--- config.mk ---
export PLATFORM = asap7
export DESIGN_NAME = fetch_unit
export DESIGN_NICKNAME = d
export VERILOG_FILES = /design/src/rtl/fetch_unit.sv
export SDC_FILE = /design/constraint.sdc
export NUM_CORES = 1
export LEC_CHECK = 0
export BUFFER_PORTS_ARGS = -buffer_cell BUFx3_ASAP7_75t_R
export CORE_UTILIZATION = 55
export CORNER = BC
export DETAILED_ROUTE_END_ITERATION = 10
export PLACE_DENSITY = 0.82
export SYNTH_ARGS = -nofsm -noshare
export SYNTH_HDL_FRONTEND = slang
export SYNTH_SLANG_ARGS = --single-unit
--- constraint.sdc ---
# times in ps, capacitances in fF
create_clock -name clk -period 570 [get_ports clk]
set_clock_uncertainty 20 [all_clocks]
set_input_delay 28.5 -clock clk [delete_from_list [all_inputs] [get_ports clk]]
set_output_delay 28.5 -clock clk [all_outputs]
set_load 1 [all_outputs]
--- src/rtl/fetch_unit.sv ---
// Instruction fetch: walks a word-aligned PC, keeps at most one memory request
// in flight and hands each returned word to decode through a valid/ready register.
module fetch_unit #(
    parameter logic [31:0] RESET_PC = 32'h0000_0000
) (
    input  logic        clk,
    input  logic        rst,
    output logic        imem_req_valid,
    input  logic        imem_req_ready,
    output logic [31:0] imem_req_addr,
    input  logic        imem_rsp_valid,
    input  logic [31:0] imem_rsp_data,
    input  logic        redirect_valid,
    input  logic [31:0] redirect_pc,
    output logic        id_valid,
    input  logic        id_ready,
    output logic [31:0] id_instr,
    output logic [31:0] id_pc
);

    typedef enum logic [1:0] {
        S_REQ,
        S_WAIT,
        S_DROP
    } state_t;

    state_t      state;
    state_t      state_next;
    logic [29:0] pc_word;
    logic [29:0] pc_next;
    logic [29:0] req_word;
    logic        req_fire;
    logic        id_fire;
    logic        load_id;
    logic        unused_redirect_low;

    // The PC is stored as a word index so its two low bits cannot become non-zero.
    assign imem_req_valid      = (state == S_REQ) && !id_valid && !rst;
    assign imem_req_addr       = {pc_word, 2'b00};
    assign req_fire            = imem_req_valid && imem_req_ready;
    assign id_fire             = id_valid && id_ready;
    assign load_id             = (state == S_WAIT) && imem_rsp_valid && !redirect_valid;
    assign unused_redirect_low = ^redirect_pc[1:0];

    always_comb begin
        state_next = state;
        pc_next    = pc_word;
        case (state)
            S_REQ: begin
                if (req_fire) begin
                    state_next = redirect_valid ? S_DROP : S_WAIT;
                end
            end
            S_WAIT: begin
                if (imem_rsp_valid) begin
                    state_next = S_REQ;
                end else if (redirect_valid) begin
                    state_next = S_DROP;
                end
            end
            S_DROP: begin
                // A response landing with a redirect still retires the doomed request.
                if (imem_rsp_valid) begin
                    state_next = S_REQ;
                end
            end
            default: state_next = S_REQ;
        endcase

        if (redirect_valid) begin
            pc_next = redirect_pc[31:2];
        end else if (req_fire) begin
            pc_next = pc_word + 30'd1;
        end
    end

    always_ff @(posedge clk or posedge rst) begin
        if (rst) begin
            state    <= S_REQ;
            pc_word  <= RESET_PC[31:2];
            req_word <= '0;
        end else begin
            state   <= state_next;
            pc_word <= pc_next;
            if (req_fire) begin
                req_word <= pc_word;
            end
        end
    end

    // Decode register: a redirect flushes it, a live response loads it.
    always_ff @(posedge clk or posedge rst) begin
        if (rst) begin
            id_valid <= 1'b0;
            id_instr <= '0;
            id_pc    <= '0;
        end else begin
            if (redirect_valid) begin
                id_valid <= 1'b0;
            end else if (load_id) begin
                id_valid <= 1'b1;
            end else if (id_fire) begin
                id_valid <= 1'b0;
            end
            if (load_id) begin
                id_instr <= imem_rsp_data;
                id_pc    <= {req_word, 2'b00};
            end
        end
    end

endmodule

==> results of run 1 <==
-- routing by layer --
layer	up-vias	share of wire [%]	global-route usage, %
M4	113	10	3.08
M1	2980	-	-
M5	0	3.9	3.82
M2	4367	31	27.3
M3	602	54	28.8
M6	0	0	0
M7	-	0	0
-- where the power goes --
group | total, mW | internal, mW | switching (mW)
Clock | 0.396 | 0.254 | 0.143
Combinational | 0.460 | 0.269 | 0.191
Sequential | 0.519 | 0.458 | 0.0602
-- final cells by class --
class	count	area (um^2)	share of cell area [%]
Sequential cell	125	47.4	35.1
Multi-Input combinational cell	375	39.0	29.0
Timing Repair Buffer	370	29.4	21.8
Tie cell	129	5.64	4.18
Clock buffer	26	5.09	3.77
Inverter	112	4.93	3.65
Tap cell	96	2.80	2.08
Clock inverter	6	0.510	0.378
-- Yosys cell counts (11+ instances only) --
cell / instances
DFFASRHQNx1: 125
OA21x2: 95
BUFx2: 36
OR4x1: 20
AND3x1: 12
NOR2x1: 13
OAI21x1: 11
NAND2x1: 69
OR3x1: 15
INVx1: 112
OR5x1: 16
OR2x2: 40
AND2x2: 23
-- cells by family (layout without fill, tap and decap cells) --
group                     after synthesis  count (layout)
AOI/OAI and AO/OA                     150             150
xor gates and xnor gates                2               2
buffers and inverters                 158             514
DFF                                   125             125
other                                   2             129
and+or+nand+nor                       223             223
-- stage by stage --
stage,util [%],instances,worst slack [ps]
final,79.6,1239,234
after global routing,79.6,1239,227
after CTS,79.6,1239,248
after detailed placement,67.5,1002,250
after global placement,67.5,1002,252
after floorplan,-,787,98.2
-- what timing repair did --
item / in CTS / in global routing
resized for setup: 0 / 0
hold buffers: 205 / 0
setup endpoints to repair: 0 / 0
hold endpoints to repair: 120 / 0
-- flip-flops by register name, indices dropped and copies added, names as in the netlist --
name,count
id_instr,32
pc_word,30
state,2
id_pc,30
id_valid,1
req_word,30
-- worst max path at each step --
| stage | slack, ps | depth (start not counted) | to | startpoint |
|---|---|---|---|---|
| after global placement | 252 | 5 | req_word[4] | state[1] |
| after global routing | 227 | 5 | req_word[6] | state[1] |
| after floorplan | 98 | 5 | pc_word[0] | rst |
| after CTS | 248 | 5 | req_word[6] | state[1] |
| after detailed placement | 250 | 5 | req_word[1] | state[1] |
| final | 234 | 5 | req_word[1] | state[1] |
-- worst reg2reg max path, delay by kind of cell (launching register included) --
family,cells,stage delay [ps]
compound gates,1,17
buf+inv,1,76
flops,1,62
simple gates,3,148
==> results_dict.tcl, run 1 <==
set metrics [dict create \
    grt_pass1_wl_um 3810 \
    slew_headroom_pct 25.4 \
    num_vias 8062 \
    cts.sinks 125 \
    drt_first_pass_iters 4 \
    end_kind "register" \
    hpwlAfterDp_um 1360 \
    core-area_um2 169 \
    cts-root-buf "BUFx4" \
    via_per_inst 6.51 \
    yosys.area.top_type_share_pct 49.9 \
    yosys.area_share.adder_pct 0 \
    cp.arrival_ps 362 \
    reg2reg_to "req_word[1]" \
    synth_xor_area_share_pct 0.338 \
    status "finished clean" \
    m4_length_um 251 \
    ant_nets 0 \
    synth_comb_area_leader "simple AND/OR/NAND/NOR gates" \
    cp_num_buf_inv 1 \
    worstRegToRegCells 5 \
    rsz0062_at_grt "no" \
    start_util_pct 56.1 \
    routed-wl-m3_um 1310 \
    cts_buffers 17 \
    diodes 0 \
    final.min_clock_period_ps 336 \
    yosys_warnings 1 \
    drc_errors 0 \
    first_global_vias 7730 \
    whs_ps 2.26 \
    placed_area_um2 114 \
    cp-start-kind "register" \
    hp-start "redirect_pc[12]" \
    max_freq_ghz 2.98 \
    fillers 730 \
    wl_per_cell_um 1.94 \
    post-cts-setup-buffers 0 \
    period_share_pct 58.9 \
    place_congestion 0.565 \
    crit_family "simple AND/OR/NAND/NOR gates" \
    die_x_um 15.1 \
    syn_to_final_growth_pct 42.0 \
    p_per_area_nw_per_um2 10200 \
    cts_htree_levels 4 \
    cp_max_fo 71 \
    layout_commonest_cell "BUFx2" \
    drv_slew 0 \
    insertion_delay_ps 62 \
    yosysTopAreaCell "DFFASRHQNx1" \
    hold_viol 0 \
    synthTopCellsByArea "DFFASRHQNx1 50%, OA21x2 10%, NAND2x1 6.4%" \
    cts_max_path_buffers 2 \
    rows 48 \
    r2r_start "state[1]" \
    wirelength_um 2410 \
    overflow 0 \
    fin_setup_tns_ps 0 \
    cts_tree "built" \
    drt-m2-wl_um 753 \
    max_stage_delay_ps 112 \
    crit_chain "NAND2x1 -> OR4x2 -> BUFx3 -> NAND2x1 -> OA21x2" \
    worstHoldEndpoint "pc_word[10]" \
    peakVddDrop_uv 2980 \
    totalPowerFinal_mw 1.38 \
    critical_path_required_ps 596 \
    drtIter0Drc 260 \
    finalSetupViolCount 0 \
    grt_max_degree 86 \
    synth_cells 660 \
    die_height_um 15.1 \
    port_buffers 161 \
    min_path_cells 5 \
    design_area_um2 135 \
    yosysSeqAreaShare_pct 49.9 \
    hp-class "primary input to register" \
    cpMaxStageDelayCell "OR4x2" \
    tightestPinTransition_ps 239 \
    synth_compound_area_share_pct 18.8 \
    maxCapViolCount 0 \
    pin_count 168 \
    clk_pin_slew_ps 11 \
    synthesis.area_um2 94.9 \
    layout-drive-gt1-share_pct 51.1 \
    dieArea_um2 229 \
    p_leak_nw 70.9 \
    r2r_slack_ps 234 \
    ys_ff_latch 125 \
    crit_top_cell "NAND2x1" \
    synth-main-ff-cell "DFFASRHQNx1" \
    synth.avg_cell_area_um2 0.144 \
    most-common-layout-cells "207 x BUFx2, 164 x BUFx3, 125 x DFFASRHQNx1, 125 x TIEHIx1, 111 x INVx1" \
    synth-simple-area-share_pct 21.9 \
    critPathKind "register to register" \
    final_nets 1200 \
    track_usage_pct 13.0 \
    postSynth.asyncResetShare_pct 100 \
    ys_types 32 \
]
No activity file was read; power rests on OpenSTA's default activity.
==> inputs of run 2 (changes only) <==
- ABC_AREA: unset -> 1
- CORE_UTILIZATION: 55 -> 50
- PLACE_DENSITY: 0.82 -> 0.78
- clock period: 570 -> 301 ps (I/O delays scaled with it)
==> results_dict.tcl, run 2 <==
set metrics [dict create \
    status "finished clean" \
    tightestPinTransition_ps 150 \
    layout-drive-gt1-share_pct 43.3 \
    p_sw_share_pct 33.3 \
    max_freq_ghz 3.87 \
    critPathKind "register to register" \
    syn_to_final_growth_pct 49.1 \
    synth.avg_cell_area_um2 0.142 \
    insertion_delay_ps 62 \
    slew_headroom_pct 53.2 \
    hpwlAfterDp_um 1470 \
    p_leak_nw 71.4 \
    drt-m2-wl_um 786 \
    synth_cells 676 \
    start_util_pct 51.6 \
    diodes 0 \
    drt_first_pass_iters 4 \
    num_vias 8412 \
    grt_pass1_wl_um 3610 \
    cts_buffers 17 \
    post-cts-setup-buffers 0 \
    drtIter0Drc 178 \
    yosys.area.top_type_share_pct 49.4 \
    layout_commonest_cell "BUFx2" \
    cts-root-buf "BUFx4" \
    yosysSeqAreaShare_pct 49.4 \
    routed-wl-m3_um 1390 \
    ys_ff_latch 125 \
    p_int_mw 1.96 \
    hp-class "primary input to register" \
    cts.sinks 125 \
    synthesis.area_um2 95.8 \
    yosys_warnings 1 \
    fin_setup_tns_ps 0 \
    rows 50 \
    first_global_vias 7604 \
    drc_errors 0 \
    track_usage_pct 11.3 \
    cts_max_path_buffers 2 \
    synth_common_cells "125 x DFFASRHQNx1, 108 x NOR2x1, 104 x INVx1" \
    die_height_um 15.8 \
    dpl_worst_slack_ps 69.0 \
    p_per_area_nw_per_um2 20600 \
    largest_register_ff_count 32 \
    final_nets 1326 \
    design_area_um2 143 \
    multi_input_area_um2 39.9 \
    final-seq-area_um2 47.4 \
    grt_max_degree 48 \
    overflow 0 \
    pin_count 168 \
    whs_ps 3.45 \
    finalSetupViolCount 0 \
    peakVddDrop_uv 7550 \
    ctsHoldBuffers 217 \
    end_kind "register" \
    port_buffers 161 \
    maxUsedRoutingLayer "M7" \
    p_comb_share_pct 40.0 \
    fillers 809 \
    most-common-layout-cells "298 x BUFx2, 168 x BUFx3, 125 x DFFASRHQNx1, 125 x TIEHIx1, 108 x NOR2x1" \
    cp.arrival_ps 285 \
    die_x_um 15.8 \
    fin_ws_ps 42.7 \
    wirelength_um 2620 \
    ys_types 29 \
    ant_nets 0 \
    critical_path_required_ps 328 \
    totalPowerFinal_mw 2.94 \
    p_seq_share_pct 37.0 \
    synthTopCellsByArea "DFFASRHQNx1 49%, NOR2x1 9.9%, AO21x1 8.9%" \
    place_congestion 0.557 \
    placed_area_um2 116 \
    cp_max_fo 27 \
    m4_length_um 304 \
    cts_tree "built" \
    cts_resized 0 \
    cp-start-kind "register" \
    yosysTopAreaCell "DFFASRHQNx1" \
    largest-register "id_instr" \
    drv_slew 0 \
    postSynth.asyncResetShare_pct 100 \
    synth-main-ff-cell "DFFASRHQNx1" \
    wl_per_cell_um 1.91 \
    final.min_clock_period_ps 258 \
    hold_viol 0 \
    rsz0062_at_grt "no" \
    clk_pin_slew_ps 12 \
    via_per_inst 6.14 \
    yosysMostFrequentCell "DFFASRHQNx1" \
    dieArea_um2 251 \
    maxCapViolCount 0 \
    p_sw_mw 0.979 \
    cts_htree_levels 4 \
    period_share_pct 85.8 \
    pwr-share-clk_pct 23.0 \
    core-area_um2 186 \
]
-- run 2: cell count changes after synthesis, moves of 9 or more --
cell | before | now
AND3x1 | 12 | 34
OR2x2 | 40 | 0
XOR2x2 | 0 | 11
OR3x1 | 15 | 0
OR4x1 | 20 | 0
NAND2x1 | 69 | 49
BUFx2 | 36 | 22
OR5x1 | 16 | 0
OAI21x1 | 11 | 41
OA21x2 | 95 | 2
NOR2x1 | 13 | 108
AO21x1 | 9 | 97
AND2x2 | 23 | 14
AOI22x1 | 4 | 24
-- run 2: area by class of cell --
type                    count  share of cell area, %
clock buffers              20                   2.73
clock inverters            12                  0.724
inverters                 110                   3.49
multi-input cells         403                   27.9
flip-flops and latches    125                   33.2
well taps                 100                   2.04
tie cells                 129                   3.95
repair buffers            470                   25.9
-- run 2: metal layers --
layer  up-vias  track usage, %
M2        4448            23.8
M3         666            24.2
M5           2            3.64
M6           2               0
M4         134            3.21
M7           -           0.114
M1        3160               -
-- run 2: cells by family after synthesis --
| group | synth area share (%) |
|---|---|
| compound gates | 18.4 |
| xor+xnor | 1.84 |
| buf+inv | 8.85 |
| flops | 49.4 |
| other cells | 0.0913 |
| simple gates | 21.3 |
-- run 2: through the flow --
| step | std cells | utilization, % |
|---|---|---|
| global placement | 1040 | 62.6 |
| CTS | 1289 | 73.7 |
| floorplan | 803 | - |
| global route | 1369 | 76.9 |
| finish | 1369 | 76.9 |
| detailed placement | 1040 | 62.6 |
-- run 2: worst max-delay path, cell delays in order, from the launching register on --
cell and delay (ps):
DFFASRHQNx1 52, AND2x2 26, NAND2x1 12, OA21x2 55, AOI21x1 14, BUFx2 19, OAI21x1 5, BUFx2 15
-- run 2: power groups by stage --
| stage | sequential, mW | combinational (mW) | clock, mW |
|---|---|---|---|
| 6_report | 1.09 | 1.17 | 0.675 |
| 3_3_place_gp | 1.08 | 0.955 | 0 |
| 4_1_cts | 1.08 | 1.10 | 0.674 |
| 2_1_floorplan | 1.07 | 0.627 | 0 |
| 3_5_place_dp | 1.09 | 0.960 | 0 |
| 5_1_grt | 1.10 | 1.22 | 0.697 |
-- run 2: path summary, 6_finish.rpt --
path	start	endpoint	slack [ps]	cells past startpoint
min in group asynchronous	rst	id_pc[18]	11	7
max	state[0]	pc_word[2]	43	7
max in group asynchronous	rst	req_word[15]	184	7
min	redirect_pc[31]	pc_word[29]	3	8
min reg2reg	id_pc[3]	id_pc[3]	28	2
max reg2reg	state[0]	pc_word[2]	43	7
==> inputs of run 3 (changes only) <==
==> constraint.sdc (replaced) <==
# times in ps, capacitances in fF
create_clock -name clk -period 301 [get_ports clk]
set_clock_uncertainty 20 [all_clocks]
set_input_delay 45.15 -clock clk [delete_from_list [all_inputs] [get_ports clk]]
set_output_delay 45.15 -clock clk [all_outputs]
set_load 0.5 [all_outputs]
==> results_dict.tcl, run 3 (synthesis gave the netlist of run 2 again) <==
set metrics [dict create \
    cp-start-kind "register" \
    die_x_um 15.8 \
    largest-register "id_instr" \
    port_buffers 161 \
    cp_num_buf_inv 2 \
    start_util_pct 51.6 \
    cts_buffers 17 \
    via_per_inst 6.11 \
    cpMaxStageDelayCell "DFFASRHQNx1" \
    p_seq_share_pct 38.8 \
    drv_slew 0 \
    drt-m2-wl_um 748 \
    cts_htree_levels 4 \
    syn_to_final_growth_pct 39.1 \
    tightestPinTransition_ps 126 \
    routed-wl-m3_um 1080 \
    period_share_pct 78.2 \
    crit_family "simple AND/OR/NAND/NOR gates" \
    largest_register_ff_count 32 \
    rows 50 \
    dpl_worst_slack_ps 70.3 \
    hp-class "primary input to register" \
    critPathKind "register to register" \
    final.min_clock_period_ps 235 \
    peakVddDrop_uv 6940 \
    p_sw_mw 0.874 \
    num_vias 7539 \
    placedCellCount 1040 \
    insertion_delay_ps 63 \
    drt_first_pass_iters 4 \
    pwr-share-clk_pct 25.5 \
    max_freq_ghz 4.25 \
    hold_viol 0 \
    cts_max_path_buffers 2 \
    core-area_um2 186 \
    cts.sinks 125 \
    p_per_area_nw_per_um2 20800 \
    grt_pass1_wl_um 3500 \
    first_global_vias 7384 \
    cts-root-buf "BUFx4" \
    ant_nets 0 \
    status "finished clean" \
    crit_chain "AND2x2 -> AND2x4 -> NAND2x2 -> INVx4 -> BUFx3 -> NOR2x1 -> AO21x1" \
    cp.arrival_ps 262 \
    layout-drive-gt1-share_pct 36.5 \
    worstRegToRegCells 7 \
    critical_path_required_ps 327 \
    finalSetupViolCount 0 \
    die_height_um 15.8 \
    p_leak_nw 64.9 \
    wirelength_um 2170 \
    cp_num_cells 7 \
    hpwlAfterDp_um 1480 \
    m4_length_um 227 \
    track_usage_pct 10.9 \
    clk_pin_slew_ps 12 \
    p_comb_share_pct 35.7 \
    min_path_cells 5 \
    drtIter0Drc 156 \
    fin_ws_ps 65.7 \
    slew_headroom_pct 60.6 \
    dieArea_um2 251 \
    pin_count 168 \
    whs_ps 5.44 \
    fillers 915 \
    end_kind "register" \
    p_int_mw 1.90 \
    most-common-layout-cells "169 x BUFx3, 163 x BUFx2, 125 x DFFASRHQNx1, 125 x TIEHIx1, 108 x NOR2x1" \
    rsz0062_at_grt "no" \
    cts_tree "built" \
    layout_commonest_cell "BUFx3" \
    final_nets 1191 \
    p_sw_share_pct 31.5 \
    fin_setup_tns_ps 0 \
    cp_max_fo 41 \
    fin_cells 1234 \
    grt_max_degree 50 \
    overflow 0 \
    wl_per_cell_um 1.76 \
    diodes 0 \
    place_congestion 0.574 \
    maxCapViolCount 0 \
    max_stage_delay_ps 50 \
    drc_errors 0 \
]
-- run 3: power groups by stage --
stage	logic [mW]	registers (mW)	clock network [mW]
final	0.991	1.08	0.708
after global placement	0.920	1.08	0
after global routing	1.04	1.09	0.735
after detailed placement	0.928	1.09	0
after CTS	0.989	1.08	0.712
after floorplan	0.594	1.07	0
-- run 3: worst paths after layout --
check | to | slack (ps) | start
worst max-delay path | req_word[4] | 66 | state[0]
worst min-delay path | pc_word[5] | 5 | redirect_pc[7]
worst min register to register | id_pc[2] | 28 | id_pc[2]
worst max register to register | req_word[4] | 66 | state[0]
max in group asynchronous | req_word[8] | 153 | rst
min in group asynchronous | id_instr[31] | 7 | rst
-- run 3: repair_timing --
item / CTS / global route
gates resized for setup: 0 / 0
setup buffers: 0 / 0
hold endpoints to repair: 106 / 2
hold buffers: 160 / 2
-- run 3: worst register-to-register path, stage by stage, from the launching register on --
cell         delay (ps)
DFFASRHQNx1          50
AND2x2               25
AND2x4               17
NAND2x2              16
INVx4                29
BUFx3                38
NOR2x1               13
AO21x1               13
-- run 3: stage by stage --
stage / instance area (um^2) / utilization, % / power [mW]
2_1_floorplan: 101 / - / 1.67
3_3_place_gp: 116 / 62.5 / 2.00
3_5_place_dp: 116 / 62.5 / 2.02
4_1_cts: 133 / 71.6 / 2.78
5_1_grt: 133 / 71.7 / 2.86
6_report: 133 / 71.7 / 2.77
-- run 3: layout make-up --
cell class | count | area [um^2] | area share, %
Sequential cell | 125 | 47.4 | 35.5
Tie cell | 129 | 5.64 | 4.23
Tap cell | 100 | 2.92 | 2.19
Clock buffer | 22 | 4.37 | 3.28
Clock inverter | 10 | 0.904 | 0.678
Inverter | 110 | 4.99 | 3.74
Multi-Input combinational cell | 403 | 39.9 | 30.0
Timing Repair Buffer | 335 | 27.2 | 20.4
-- run 3: layer usage --
| layer | part of all wire (%) | track usage, % |
|---|---|---|
| M5 | 5.7 | 4.05 |
| M7 | 0 | 0 |
| M3 | 49 | 22.7 |
| M2 | 34 | 23.7 |
| M6 | 0 | 0 |
| M4 | 10 | 3.12 |
